[config.mk]
export PLATFORM = ihp-sg13g2
export DESIGN_NAME = sec_tick_gen
export DESIGN_NICKNAME = d
export VERILOG_FILES = /design/src/rtl/sec_tick_gen.sv
export SDC_FILE = /design/constraint.sdc
export NUM_CORES = 1
export LEC_CHECK = 0
export BUFFER_PORTS_ARGS = -buffer_cell sg13g2_buf_2
export CAP_MARGIN = 15
export CORE_MARGIN = 20
export CORE_UTILIZATION = 60
export DETAILED_ROUTE_END_ITERATION = 8
export PLACE_DENSITY = 0.78
export SLEW_MARGIN = 30
export SYNTH_ARGS = -nofsm -noshare
export SYNTH_HDL_FRONTEND = slang
export SYNTH_SLANG_ARGS = --single-unit
[constraint.sdc]
create_clock -name clk -period 1.45 [get_ports clk]
set_input_delay 0.145 -clock clk [delete_from_list [all_inputs] [get_ports clk]]
set_output_delay 0.145 -clock clk [all_outputs]
set_load 0.005 [all_outputs]
[src/rtl/sec_tick_gen.sv]
// sec_tick_gen: divides clk down to a one-cycle one_sec_flag pulse every
// CLK_HZ/TICK_HZ cycles, with a pushbutton that toggles run/pause.
//
// Ports:
//   clk          in   system clock
//   n_rst        in   synchronous active-low reset
//   btn_n        in   raw active-low pushbutton (async, may bounce)
//   run_out      out  1 = RUNNING, 0 = PAUSED
//   one_sec_flag out  registered single-cycle tick pulse
//
// Build option: define SEC_TICK_DEBOUNCE_EN to add the DEBOUNCE_CYCLES
// stability window on the button; otherwise the synchronized button
// goes through a single flop.

module sec_tick_gen #(
  parameter int CLK_HZ          = 50_000_000,
  parameter int TICK_HZ         = 1,
  parameter int DEBOUNCE_CYCLES = 500_000
) (
  input  logic clk,
  input  logic n_rst,
  input  logic btn_n,
  output logic run_out,
  output logic one_sec_flag
);

  localparam int DIV   = CLK_HZ / TICK_HZ;
  localparam int CNT_W = $clog2(DIV);

  localparam logic [CNT_W-1:0] CNT_LAST =
    CNT_W'(DIV - 1);

  typedef enum logic {
    PAUSED  = 1'b0,
    RUNNING = 1'b1
  } state_t;

  state_t state;
  state_t state_n;

  logic sync_q1;
  logic sync;
  logic deb;
  logic deb_prev;
  logic press;

  logic [CNT_W-1:0] cnt;

  // Two-flop synchronizer; idles high
  // like the released button.
  always_ff @(posedge clk) begin
    if (!n_rst) begin
      sync_q1 <= 1'b1;
      sync    <= 1'b1;
    end else begin
      sync_q1 <= btn_n;
      sync    <= sync_q1;
    end
  end

`ifdef SEC_TICK_DEBOUNCE_EN
  localparam int DB_W =
    $clog2(DEBOUNCE_CYCLES + 1);

  localparam logic [DB_W-1:0] DB_LAST =
    DB_W'(DEBOUNCE_CYCLES - 1);

  logic [DB_W-1:0] db_cnt;

  // Any cycle where sync agrees with deb
  // restarts the window, so a bounce back
  // to the old level throws away progress.
  // The D-th disagreeing cycle commits.
  always_ff @(posedge clk) begin
    if (!n_rst) begin
      db_cnt <= '0;
      deb    <= 1'b1;
    end else if (sync == deb) begin
      db_cnt <= '0;
    end else if (db_cnt == DB_LAST) begin
      db_cnt <= '0;
      deb    <= sync;
    end else begin
      db_cnt <= db_cnt + 1'b1;
    end
  end
`else
  always_ff @(posedge clk) begin
    if (!n_rst) begin
      deb <= 1'b1;
    end else begin
      deb <= sync;
    end
  end
`endif

  always_ff @(posedge clk) begin
    if (!n_rst) begin
      deb_prev <= 1'b1;
    end else begin
      deb_prev <= deb;
    end
  end

  // Only the press (falling) edge acts;
  // release is ignored.
  assign press = deb_prev & ~deb;

  always_ff @(posedge clk) begin
    if (!n_rst) begin
      state <= RUNNING;
    end else begin
      state <= state_n;
    end
  end

  always_comb begin
    state_n = state;
    unique case (state)
      RUNNING: begin
        if (press) begin
          state_n = PAUSED;
        end
      end
      PAUSED: begin
        if (press) begin
          state_n = RUNNING;
        end
      end
      default: begin
        state_n = RUNNING;
      end
    endcase
  end

  assign run_out = (state == RUNNING);

  // Prescaler follows the state *before*
  // any press this cycle: a pause press on
  // the last count still ticks, and a
  // resume press on a held last count
  // ticks one cycle later.
  always_ff @(posedge clk) begin
    if (!n_rst) begin
      cnt          <= '0;
      one_sec_flag <= 1'b0;
    end else if (state == RUNNING) begin
      if (cnt == CNT_LAST) begin
        cnt          <= '0;
        one_sec_flag <= 1'b1;
      end else begin
        cnt          <= cnt + 1'b1;
        one_sec_flag <= 1'b0;
      end
    end else begin
      one_sec_flag <= 1'b0;
    end
  end

  // Parameter sanity; ignored by synthesis.
  always_ff @(posedge clk) begin
    cfg_chk: assert (DIV >= 2 &&
                     DEBOUNCE_CYCLES >= 1);
  end

endmodule

[ihp-sg13g2_excerpts/config.mk]
# From ihp-sg13g2/config.mk (excerpt)
# A value set with ?= is a default, which the design's own settings replace.
export DONT_USE_CELLS += \
sg13g2_lgcp_1 \
sg13g2_sighold \
sg13g2_slgcp_1 \
sg13g2_dfrbp_2
export IO_PLACER_V ?= Metal2
export IO_PLACER_H ?= Metal3
export CORE_MARGIN ?= 17.5
export PLACE_DENSITY ?= 0.65
export MIN_ROUTING_LAYER    ?= Metal2
export MAX_ROUTING_LAYER    ?= Metal5
[ihp-sg13g2_excerpts/tech.lef]
# From ihp-sg13g2/lef/sg13g2_tech.lef (excerpt)
LAYER Metal1
  TYPE ROUTING ;
  DIRECTION HORIZONTAL ;
  PITCH 0.42 ;
  WIDTH 0.16 ;
END Metal1
LAYER Metal2
  TYPE ROUTING ;
  DIRECTION VERTICAL ;
  PITCH 0.48 ;
  WIDTH 0.20 ;
END Metal2
LAYER Metal3
  TYPE ROUTING ;
  DIRECTION HORIZONTAL ;
  PITCH 0.42 ;
  WIDTH 0.20 ;
END Metal3
LAYER Metal4
  TYPE ROUTING ;
  DIRECTION VERTICAL ;
  PITCH 0.48 ;
  WIDTH 0.20 ;
END Metal4
LAYER Metal5
  TYPE ROUTING ;
  DIRECTION HORIZONTAL ;
  PITCH 0.42 ;
  WIDTH 0.20 ;
END Metal5
# From ihp-sg13g2/lef/sg13g2_stdcell.lef (excerpt)
SITE CoreSite
  CLASS CORE ;
  SIZE 0.48 BY 3.78 ;
END CoreSite
[ihp-sg13g2_excerpts/setRC.tcl]
# From ihp-sg13g2/setRC.tcl (excerpt)
# kohm/um and pF/um, for estimates until the routed wires are extracted.
set_layer_rc -layer Metal2 -resistance 2.53519E-03 -capacitance 1.69121E-04
set_layer_rc -layer Metal3 -resistance 1.54329E-03 -capacitance 1.82832E-04
set_layer_rc -layer Metal4 -resistance 6.31424E-04 -capacitance 1.66454E-04
set_layer_rc -layer Metal5 -resistance 6.84051E-04 -capacitance 8.57431E-05
set_wire_rc -signal -resistance 2.07259E-03 -capacitance 1.73072E-04
set_wire_rc -clock -resistance 2.48603E-03 -capacitance 1.44812E-04
[ihp-sg13g2_excerpts/cells.lib]
/* Parts of the Liberty data used for synthesis and timing (excerpt, values as in the source). It
   holds, for a selection of cell families, the type with the most total area after synthesis of the
   first run. It also covers part of the worst setup path after synthesis of the first run. Some of
   that path's arcs have their delay table, in full. Of an arc's conditions, only those that set its
   delay on the path are kept. Everything else is left out. */
/* ihp-sg13g2/lib/sg13g2_stdcell_typ_1p20V_25C.lib */
library (sg13g2_stdcell_typ_1p20V_25C) {
  delay_model : table_lookup;
  capacitive_load_unit (1,pf);
  leakage_power_unit : "1pW";
  time_unit : "1ns";
  voltage_unit : "1V";
  input_threshold_pct_fall : 50;
  input_threshold_pct_rise : 50;
  nom_temperature : 25;
  nom_voltage : 1.2;
  output_threshold_pct_fall : 50;
  output_threshold_pct_rise : 50;
  slew_lower_threshold_pct_fall : 20;
  slew_lower_threshold_pct_rise : 20;
  slew_upper_threshold_pct_fall : 80;
  slew_upper_threshold_pct_rise : 80;
  operating_conditions (sg13g2_stdcell_typ_1p20V_25C) {
    process : 1;
    temperature : 25;
    voltage : 1.2;
  }
  lu_table_template (TIMING_DELAY_7x7ds1) {
    variable_1 : input_net_transition;
    variable_2 : total_output_net_capacitance;
  }
  cell (sg13g2_a221oi_1) {
    area : 14.5152;
    cell_leakage_power : 157.856;
    pin (Y) {
      direction : "output";
      function : "!((A1*A2)+(B1*B2)+C1)";
      max_capacitance : 0.3;
      timing () {
        related_pin : "B2";
        timing_sense : negative_unate;
        timing_type : combinational;
        when : "(A1 * !A2 * B1 * !C1)";
        cell_rise (TIMING_DELAY_7x7ds1) {
          index_1 ("0.0186, 0.0966, 0.174, 0.3294, 0.6408, 1.263, 2.5074");
          index_2 ("0.001, 0.0234, 0.039, 0.0648, 0.108, 0.18, 0.3");
          values ( \
            "0.107336, 0.3069, 0.444153, 0.670791, 1.05023, 1.68157, 2.73412", \
            "0.136267, 0.33759, 0.475176, 0.70241, 1.08132, 1.71433, 2.76564", \
            "0.157489, 0.364341, 0.502094, 0.729024, 1.10886, 1.74051, 2.79396", \
            "0.190059, 0.415989, 0.55627, 0.784059, 1.16386, 1.79589, 2.8489", \
            "0.23475, 0.5061, 0.657984, 0.894278, 1.27707, 1.90975, 2.9628", \
            "0.292029, 0.639331, 0.81966, 1.08393, 1.48967, 2.13348, 3.18669", \
            "0.375875, 0.83052, 1.06028, 1.38107, 1.84952, 2.54799, 3.6347" \
          );
        }
      }
    }
    pin (A1) {
      direction : "input";
      capacitance : 0.00296655;
    }
    pin (A2) {
      direction : "input";
      capacitance : 0.00300247;
    }
    pin (B1) {
      direction : "input";
      capacitance : 0.00292453;
    }
    pin (B2) {
      direction : "input";
      capacitance : 0.00302059;
    }
    pin (C1) {
      direction : "input";
      capacitance : 0.0028559;
    }
  }
  cell (sg13g2_dfrbpq_1) {
    area : 48.9888;
    cell_leakage_power : 510.516;
    pin (Q) {
      direction : "output";
      function : "IQ";
      max_capacitance : 0.3;
    }
    pin (CLK) {
      direction : "input";
      capacitance : 0.00276968;
    }
    pin (D) {
      direction : "input";
      capacitance : 0.00141962;
    }
    pin (RESET_B) {
      direction : "input";
      capacitance : 0.00508666;
    }
    ff (IQ,IQN) {
      clear : "RESET_B'";
      clocked_on : "CLK";
      next_state : "D";
    }
  }
  cell (sg13g2_nand4_1) {
    area : 10.8864;
    cell_leakage_power : 91.5718;
    pin (Y) {
      direction : "output";
      function : "!(A*B*C*D)";
      max_capacitance : 0.3;
    }
    pin (A) {
      direction : "input";
      capacitance : 0.00287103;
    }
    pin (B) {
      direction : "input";
      capacitance : 0.00301034;
    }
    pin (C) {
      direction : "input";
      capacitance : 0.00302907;
    }
    pin (D) {
      direction : "input";
      capacitance : 0.00299934;
    }
  }
  cell (sg13g2_o21ai_1) {
    area : 9.072;
    cell_leakage_power : 126.64;
    pin (Y) {
      direction : "output";
      function : "!((A1+A2)*B1)";
      max_capacitance : 0.3;
    }
    pin (A1) {
      direction : "input";
      capacitance : 0.00337155;
    }
    pin (A2) {
      direction : "input";
      capacitance : 0.0033406;
    }
    pin (B1) {
      direction : "input";
      capacitance : 0.00320963;
    }
  }
  cell (sg13g2_or4_1) {
    area : 14.5152;
    pin (X) {
      direction : "output";
      function : "(A+B+C+D)";
      max_capacitance : 0.3;
      timing () {
        related_pin : "A";
        timing_sense : positive_unate;
        timing_type : combinational;
        cell_fall (TIMING_DELAY_7x7ds1) {
          index_1 ("0.0186, 0.0966, 0.174, 0.3294, 0.6408, 1.263, 2.5074");
          index_2 ("0.001, 0.0234, 0.039, 0.0648, 0.108, 0.18, 0.3");
          values ( \
            "0.186325, 0.273292, 0.314355, 0.376627, 0.47518, 0.635858, 0.90263", \
            "0.21251, 0.299456, 0.341238, 0.403, 0.501472, 0.662333, 0.928837", \
            "0.231399, 0.318971, 0.360401, 0.422785, 0.520952, 0.681753, 0.948369", \
            "0.259576, 0.349301, 0.391453, 0.454151, 0.552887, 0.713769, 0.980452", \
            "0.297874, 0.392412, 0.436033, 0.500334, 0.599201, 0.760749, 1.0277", \
            "0.342544, 0.448359, 0.494647, 0.560988, 0.661532, 0.823234, 1.09098", \
            "0.390952, 0.517973, 0.570618, 0.642783, 0.748923, 0.912335, 1.18113" \
          );
        }
      }
    }
    pin (A) {
      direction : "input";
      capacitance : 0.00258785;
    }
    pin (B) {
      direction : "input";
      capacitance : 0.00249715;
    }
    pin (C) {
      direction : "input";
      capacitance : 0.00246439;
    }
    pin (D) {
      direction : "input";
      capacitance : 0.00238229;
    }
  }
}
---- Use of the excerpt's cells after synthesis of the first run ----
instances and area
  library cell                   count  area (µm²)
  dfrbpq_1                       32     1567.6
  a221oi_1                       11     159.7
  o21ai_1                        14     127.0
  nand4_1                        10     108.9
  or4_1                          4      58.1
  types not in the excerpt (22)  99     968.9
  total                          170    2990.1

---- Worst setup path after synthesis of the first run, arc by arc ----
OpenSTA, ideal clock, no wires.
start of the path
  path kind ............................... reg-to-reg
  clock arrival at the launching flip-flop .. 0.0000 ns
arcs
  library cell  arc     edge in and out  input slew (ns)  fanout  load capacitance (pF)  arc delay (ns)
  dfrbpq_1      CLK->Q  rise->rise       0.0000           7       0.0274                 0.2236
  nand4_1       A->Y    rise->fall       0.1192           6       0.0232                 0.2777
  or4_1         A->X    fall->fall       0.2852           2       0.0060                 0.2716
  buf_4         A->X    fall->fall       0.0537           10      0.0293                 0.0990
  or3_1         C->X    fall->fall       0.0379           1       0.0030                 0.1263
  a221oi_1      B2->Y   fall->rise       0.0343           1       0.0014                 0.1168
end of the path
  arrival time ............................ 1.1149 ns
  data required time ...................... 1.3118 ns
  slack ................................... 0.1969 ns

==> flow_summary.yaml, run 1 <==
die:
  initial_utilization_pct: 66.4
  chipHeight_um: 111
  rows: 17
  dieWidth_um: 111
  nWellTaps: 0
  core_area_sq_um: 4500
  boundaryPins: 5
  dieArea_sq_um: 12200
sta:
  tightest_slew_ps: 299
  report.final.hold_viol_count: 0
  setup_viol: 0
  fmax_mhz: 745
  drv_fanout: 0
  rsz0062_at_grt: "false"
  holdWs_ps: 99.7
  final.period_utilization_pct: 92.6
  tns_ps: 0
  slew_headroom_pct: 88.1
  drv_slew: 0
  period_needed_ps: 1340
  skew_ps: 6.12
worst_setup_path:
  cp.arrival_ps: 1440
  crit_path_frequent_cell: "buf_1"
  worstSetupPathType: "flip-flop to flip-flop"
  slowest_delay_ps: 250
  critPathMaxFanout: 8
  crit_slowest_cell: "nand4_1"
  startpoint_type: "flip-flop"
  cp_cell_sequence: "nand4_1 -> buf_1 -> nor4_2 -> buf_1 -> o21ai_1 -> a21oi_1"
  required_ps: 1540
  cp_num_buf_inv: 2
  end_kind: "flip-flop"
  r2r-end: "cnt[7]"
  cp_top_family: "simple AND/OR/NAND/NOR gates"
  r2r.worst_path.cells: 6
  worst-r2r-setup-slack_ps: 110
  rr_startpoint: "cnt[1]"
hold_path:
  worstHoldStart: "btn_n"
  hp-class: "input pin to flip-flop"
  hold_end: "sync_q1"
  min_path_cells: 2
final_layout:
  layoutNonFillerInstCount: 221
  fin_nets: 226
  seq_area_sq_um: 1570
  antenna_cells: 0
  fill_cells: 193
  multi_input_area_sq_um: 1310
  area_delta_synth_final_pct: 15.0
  drive_above_1_share_pct: 7.69
clock_network:
  cts.clk_slew.worst_paths_ps: 40
  cts_buffers: 9
  htreeDepth: 3
  root_buffer: "buf_4"
  clock_latency_ps: 220
  cts_hold_buf: 0
  clock_path_buffers: 2
  clock-sinks: 32
  cts_tree: "done"
global_routing:
  antenna_found_initial: 0
  grt_first_pass_wirelength_um: 7800
  grt_pass1_vias: 1374
  grt_max_degree: 9
  grtUsageTotal_pct: 5.76
  grt.overflow.total: 0
outcome:
  outcome: "completed"
placement:
  dp.cells: 210
  place_hpwl_um: 3540
  port_buffers: 4
  gp_congestion: 0.479
power:
  powerDensity_nw_per_um2: 483
  finalPower_mw: 1.66
  vdd_ir_drop_max_uv: 3830
  p_leak_nw: 81.4
routing:
  avgRoutedWirePerCell_um: 21.5
  wl_metal3_um: 1930
  drcViolationCount: 0
  antenna_left: 0
  wirelength_um: 4740
  vias: 1374
  vias_per_cell: 6.22
  drt_iter0_markers: 107
  drt-metal2-wl_um: 2540
  dr.pass1.iters: 4
  metal4_length_um: 267
synthesis:
  seq_area_frac_synth_pct: 52.4
  ys_types: 27
  netlist_area_sq_um: 2990
  syn_area_per_cell_sq_um: 17.6
  yosys_warnings: 1
  yosys_register_bits: 32
  syn_inst: 170
flow_run:
  max-cap-violations: 0
==> area by class of cell <==
type	count	share of cell area [%]
Sequential cell	32	45.6
Multi-Input combinational cell	120	38.1
Tie cell	32	6.75
Timing Repair Buffer	20	4.49
Clock buffer	9	3.80
Inverter	8	1.27
==> layout by cell type (no fill, tap or decap) <==
| cell | n |
|---|---|
| nor2b_1 | 1 |
| and2_1 | 4 |
| nand3_1 | 9 |
| and3_1 | 1 |
| buf_2 | 5 |
| nand4_1 | 10 |
| nand3b_1 | 3 |
| a21oi_1 | 4 |
| o21ai_1 | 14 |
| a221oi_1 | 11 |
| nand2_1 | 13 |
| mux2_1 | 1 |
| or4_1 | 4 |
| nor4_2 | 3 |
| tiehi | 32 |
| nand2b_1 | 5 |
| and4_1 | 4 |
| xnor2_1 | 6 |
| nor4_1 | 1 |
| dfrbpq_1 | 32 |
| buf_1 | 15 |
| nor3_1 | 2 |
| nor2_1 | 12 |
| xor2_1 | 5 |
| buf_4 | 9 |
| or3_1 | 6 |
| or2_1 | 1 |
| inv_1 | 8 |
==> where the power goes <==
part	internal, mW	switching (mW)	total (mW)
clock	0.226	0.191	0.417
sequential	1.19	0.00771	1.20
combinational	0.0136	0.0266	0.0402
==> Yosys cell counts <==
library cell,number,area [sq um]
a21oi_1,4,36.3
a221oi_1,11,160
and2_1,4,36.3
and3_1,1,12.7
and4_1,4,58.1
buf_1,8,58.1
buf_4,1,14.5
dfrbpq_1,32,1570
inv_1,8,43.5
mux2_1,1,18.1
nand2_1,13,94.3
nand2b_1,5,45.4
nand3_1,9,81.6
nand3b_1,3,38.1
nand4_1,10,109
nor2_1,12,87.1
nor2b_1,1,9.07
nor3_1,2,18.1
nor4_1,2,21.8
nor4_2,2,43.5
o21ai_1,14,127
or2_1,1,9.07
or3_1,6,76.2
or4_1,4,58.1
tiehi,1,7.26
xnor2_1,6,87.1
xor2_1,5,72.6
==> worst register-to-register path: cells and delay by family (launching register included) <==
kind | cells | stage delay (ps)
buffers and inverters | 2 | 380
and+or+nand+nor | 2 | 430
AOI/OAI and AO/OA | 2 | 190
DFF | 1 | 220
==> registers in the layout, indices dropped and copies added, names as in the netlist <==
register and count:
sync_q1 1, deb 1, run_out 1, cnt 26
one_sec_flag 1, deb_prev 1, sync 1
==> routing by layer <==
| layer | part of all wire, % | vias to the layer above | GRT usage [%] |
|---|---|---|---|
| Metal5 | 0 | - | 0 |
| Metal4 | 5.6 | 0 | 0.391 |
| Metal3 | 41 | 51 | 8.23 |
| Metal2 | 54 | 606 | 15.4 |
| Metal1 | - | 717 | - |
==> cell families (layout without fill, tap and decap cells) <==
kind of cell / count (synthesis) / after routing / share of synthesized area, %
multiplexers: 1 / 1 / 0.607
flip-flops: 32 / 32 / 52.4
XOR/XNOR: 11 / 11 / 5.34
AND/OR/NAND/NOR: 79 / 79 / 26.7
other: 1 / 32 / 0.243
AO/OA/AOI/OAI: 29 / 29 / 10.8
buffers and inverters: 17 / 37 / 3.88
==> worst max-delay path by stage <==
stage | startpoint | endpoint | slack (ps) | cells past startpoint
detailed placement | cnt[2] | cnt[20] | 120 | 4
global placement | cnt[1] | cnt[23] | 180 | 4
CTS | cnt[1] | cnt[20] | 110 | 4
global route | cnt[0] | cnt[7] | 20 | 6
finish | cnt[1] | cnt[7] | 110 | 6
floorplan | run_out | cnt[14] | 200 | 5
==> through the flow <==
stage / cell area, sq um / setup slack (ps) / utilization [%]
3_3_place_gp: 3280 / 179 / 72.8
4_1_cts: 3410 / 109 / 75.7
2_1_floorplan: 3220 / 197 / -
6_report: 3440 / 107 / 76.3
5_1_grt: 3440 / 21.8 / 76.3
3_5_place_dp: 3280 / 124 / 72.8
==> repair_timing <==
item / in CTS / in global routing
resized for setup: 0 / 1
setup endpoints to repair: 0 / 2
setup buffers: 0 / 2
Power figures use the tool's default switching activity.
==> inputs of run 2 (changes only) <==
CORE_ASPECT_RATIO = 2   (was default)
CORE_UTILIZATION = 30   (was 60)
PLACE_DENSITY = 0.43   (was 0.78)
==> run 2 against run 1 <==
  * Utilization decreased by 40 points
  * Clock skew decreased by 2.0 ps
  * Sequential power about the same
  * Sequential share of layout area decreased by 0.19 points
  * Register-to-register slack improved by 20 ps
  * Via count decreased by 5.2%
==> flow_summary.yaml, run 2 (synthesis results as in run 1) <==
outcome:
  outcome: "completed"
power:
  p_seq_share_pct: 71.7
  powerDensity_nw_per_um2: 485
  finalPower_mw: 1.67
  combPwrFrac_pct: 2.4
  p_leak_nw: 383
  vdd_ir_drop_max_uv: 3460
  p_sw_mw: 0.240
  clockPowerShare_pct: 25.9
  p_int_mw: 1.43
  switching_share_pct: 14.3
clock_network:
  cts.clk_slew.worst_paths_ps: 40
  htreeDepth: 3
  clock_latency_ps: 220
  root_buffer: "buf_4"
  clock-sinks: 32
  cts_hold_buf: 0
  cts_buffers: 9
  cts_setup_buffers: 0
  post_cts_resized: 0
  clock_path_buffers: 2
  cts_tree: "done"
routing:
  vias_per_cell: 5.84
  drt-metal2-wl_um: 3450
  drcViolationCount: 0
  drt_iter0_markers: 68
  avgRoutedWirePerCell_um: 23.6
  antenna_left: 0
  vias: 1303
  metal4_length_um: 42
  wl_metal3_um: 1780
  dr.pass1.iters: 4
  wirelength_um: 5270
die:
  core_area_sq_um: 9540
  boundaryPins: 5
  dieArea_sq_um: 20000
  dieWidth_um: 111
  nWellTaps: 0
  initial_utilization_pct: 31.4
  rows: 36
  chipHeight_um: 181
worst_setup_path:
  worstSetupPathType: "flip-flop to flip-flop"
  r2r-end: "cnt[23]"
  worst-r2r-setup-slack_ps: 130
  cp.arrival_ps: 1400
  crit_slowest_cell: "dfrbpq_1"
  cp_top_family: "simple AND/OR/NAND/NOR gates"
  rr_startpoint: "cnt[0]"
  crit_path_frequent_cell: "nand4_1"
  slowest_delay_ps: 230
  cp_num_buf_inv: 1
  critPathMaxFanout: 6
  r2r.worst_path.cells: 5
  cp_cell_sequence: "nand4_1 -> nor4_2 -> buf_1 -> nand4_1 -> a221oi_1"
  required_ps: 1530
  end_kind: "flip-flop"
  startpoint_type: "flip-flop"
sta:
  drv_slew: 0
  rsz0062_at_grt: "false"
  tightest_slew_ps: 230
  fmax_mhz: 756
  report.final.hold_viol_count: 0
  drv_fanout: 0
  slew_headroom_pct: 90.8
  tns_ps: 0
  period_needed_ps: 1320
  final.period_utilization_pct: 91.2
  setup_viol: 0
  skew_ps: 4.13
  fin_ws_ps: 127
hold_path:
  hp-class: "input pin to flip-flop"
  hold_end: "sync_q1"
  min_path_cells: 2
  worstHoldStart: "btn_n"
placement:
  gp_congestion: 0.462
  port_buffers: 4
  dpl_worst_slack_ps: 130
  place_hpwl_um: 4000
flow_run:
  max-cap-violations: 0
final_layout:
  drive_above_1_share_pct: 7.62
  antenna_cells: 0
  fin_nets: 228
  area_delta_synth_final_pct: 15.5
  largest_register: "cnt"
  layout_common_cells: "dfrbpq_1 (32), tiehi (32), buf_1 (17)"
  largest_reg_flops: 26
global_routing:
  grt_pass1_vias: 1332
  antenna_found_initial: 0
  grt_max_degree: 9
  grt_first_pass_wirelength_um: 8700
  grtUsageTotal_pct: 4.06
  grt.overflow.total: 0
run 2: cell count changes in the layout (fill, tap and decap cells not counted):
| cell | previous run | this run |
|---|---|---|
| buf_1 | 15 | 17 |
run 2: final cells by class:
cell class / instances / area [sq um]
clock buffers: 9 / 131
fillers: 641 / 6080
inverters: 8 / 43.5
multi-input cells: 120 / 1310
flip-flops and latches: 32 / 1570
tie cells: 32 / 232
repair buffers: 22 / 169
run 2: per-stage QoR:
stage / util, % / area, sq um / instances / hold WS, ps
detailed placement: 34.7 / 3310 / 214 / 258
global route: 36.2 / 3450 / 223 / 59.6
global placement: 34.7 / 3310 / 214 / 264
finish: 36.2 / 3450 / 223 / 76.7
CTS: 36.1 / 3440 / 223 / 68.3
floorplan: - / 3220 / 201 / 242
run 2: per-layer routing:
layer / part of all wire, % / track usage (%)
Metal2: 65 / 12.2
Metal3: 34 / 4.96
Metal4: 0.80 / 0
Metal5: 0 / 0
run 2: worst reg2reg max path: stages (launching register included):
cell      delay [ps]
dfrbpq_1         230
nand4_1          220
nor4_2           220
buf_1            190
nand4_1          150
a221oi_1         160
run 2: worst max path at each step:
stage,startpoint,end,slack [ps],cells after the start
after detailed placement,cnt[0],cnt[23],130,5
after global placement,cnt[0],cnt[23],120,5
final,cnt[0],cnt[23],130,5
after floorplan,run_out,cnt[14],200,5
after global routing,cnt[0],cnt[23],8,5
after CTS,cnt[0],cnt[23],110,5
run 2: power by group through the flow:
stage / Clock, mW / Sequential (mW) / Combinational [mW]
2_1_floorplan: 0 / 1.21 / 0.0287
3_3_place_gp: 0 / 1.21 / 0.0388
3_5_place_dp: 0 / 1.21 / 0.0396
4_1_cts: 0.451 / 1.20 / 0.0399
5_1_grt: 0.488 / 1.20 / 0.0468
6_report: 0.433 / 1.20 / 0.0398
==> inputs of run 3 (changes only) <==
CORE_ASPECT_RATIO = default   (was 2)
MAX_ROUTING_LAYER = Metal4   (was default)
==> run 3 against run 2 <==
  * Final cell count shrank 0.90%
  * Hold slack gained 5.6 ps
  * Register-to-register slack is essentially flat
  * Via count grew 1.5%
  * Critical endpoint is now cnt[11]
  * Largest cell class unchanged
  * Highest routed layer unchanged
==> flow_summary.yaml, run 3 (synthesis results as in run 1) <==
worst_setup_path:
  r2r.worst_path.cells: 5
  rr_startpoint: "cnt[0]"
  worstSetupPathType: "flip-flop to flip-flop"
  r2r-end: "cnt[11]"
  end_kind: "flip-flop"
  critPathMaxFanout: 5
  startpoint_type: "flip-flop"
  cp.arrival_ps: 1430
  worst-r2r-setup-slack_ps: 120
  required_ps: 1550
global_routing:
  grt_pass1_vias: 1346
  grt.overflow.total: 0
  grt_first_pass_wirelength_um: 8020
  grtUsageTotal_pct: 5.30
  grt_max_degree: 9
  antenna_found_initial: 0
die:
  initial_utilization_pct: 31.8
  boundaryPins: 5
  core_area_sq_um: 9390
  chipHeight_um: 140
  dieWidth_um: 140
  rows: 25
  dieArea_sq_um: 19600
  nWellTaps: 0
final_layout:
  largest_register: "cnt"
  final_util_pct: 36.7
  fin_area_sq_um: 3450
  layout_common_cells: "dfrbpq_1 (32), tiehi (32), o21ai_1 (14), buf_1 (14), nand2_1 (13)"
  fin_nets: 226
  antenna_cells: 0
  largest_reg_flops: 26
  drive_above_1_share_pct: 7.69
  layoutNonFillerInstCount: 221
  seq_area_sq_um: 1570
  fill_cells: 608
  area_delta_synth_final_pct: 15.4
  multi_input_area_sq_um: 1300
clock_network:
  cts_hold_buf: 0
  cts_buffers: 9
  post_cts_resized: 0
  clock_path_buffers: 2
  htreeDepth: 3
  root_buffer: "buf_4"
  cts_tree: "done"
  clock_latency_ps: 220
  cts.clk_slew.worst_paths_ps: 40
  clock-sinks: 32
sta:
  final.period_utilization_pct: 91.5
  tns_ps: 0
  holdWs_ps: 82.4
  fmax_mhz: 753
  period_needed_ps: 1330
  report.final.hold_viol_count: 0
  drv_slew: 0
  rsz0062_at_grt: "false"
  skew_ps: 4.37
  setup_viol: 0
  drv_fanout: 0
  slew_headroom_pct: 84.2
  fin_ws_ps: 123
  tightest_slew_ps: 396
routing:
  vias_per_cell: 5.99
  avgRoutedWirePerCell_um: 22.2
  drcViolationCount: 0
  wirelength_um: 4900
  dr.pass1.iters: 4
  vias: 1323
  antenna_left: 0
  drt_iter0_markers: 68
hold_path:
  hold_end: "sync_q1"
  min_path_cells: 2
  hp-class: "input pin to flip-flop"
  worstHoldStart: "btn_n"
placement:
  gp_congestion: 0.569
  port_buffers: 4
  place_hpwl_um: 3630
  placed_cell_area_sq_um: 3300
  dpl_worst_slack_ps: 48.4
  dp.cells: 211
outcome:
  outcome: "completed"
power:
  p_leak_nw: 379
  finalPower_mw: 1.67
  vdd_ir_drop_max_uv: 3360
  powerDensity_nw_per_um2: 484
flow_run:
  max-cap-violations: 0
==> run 3: how the worst max path moves through the flow <==
| stage | slack [ps] | cells past startpoint | startpoint | end |
|---|---|---|---|---|
| finish | 120 | 5 | cnt[0] | cnt[11] |
| CTS | 30 | 4 | cnt[0] | cnt[21] |
| floorplan | 200 | 5 | run_out | cnt[14] |
| global route | 10 | 5 | cnt[0] | cnt[13] |
| global placement | 70 | 4 | cnt[0] | cnt[21] |
| detailed placement | 50 | 4 | cnt[0] | cnt[21] |
==> run 3: power breakdown <==
| part | internal [mW] | switching (mW) | total (mW) |
|---|---|---|---|
| clock | 0.226 | 0.203 | 0.430 |
| combinational | 0.0135 | 0.0264 | 0.0400 |
| sequential | 1.19 | 0.00699 | 1.20 |
| total | 1.43 | 0.236 | 1.67 |
==> run 3: timing repair <==
action / CTS / global route
setup endpoints to repair: 0 / 6
setup buffers: 0 / 1
endpoints found under the hold margin: 0 / 0
==> run 3: layout make-up <==
cell class	instances	share of cell area, %
Multi-Input combinational cell	120	37.7
Timing Repair Buffer	20	5.10
Sequential cell	32	45.4
Clock buffer	9	3.79
Tie cell	32	6.73
Inverter	8	1.26
==> run 3: worst max-delay path, stage by stage, from the launching register on <==
cell      delay [ps]
dfrbpq_1         230
nand4_1          260
buf_1            150
nor4_1           320
nand4_1          190
nand2b_1          60
==> run 3: per-layer routing <==
layer   track usage (%)  routed length, um  vias to the layer above  part of all wire (%)
Metal5                -                  0                        -                     0
Metal4                0                 41                        0                  0.84
Metal3             6.07               2130                       15                    44
Metal2             9.60               2720                      590                    56
Metal1                -                  -                      718                     -
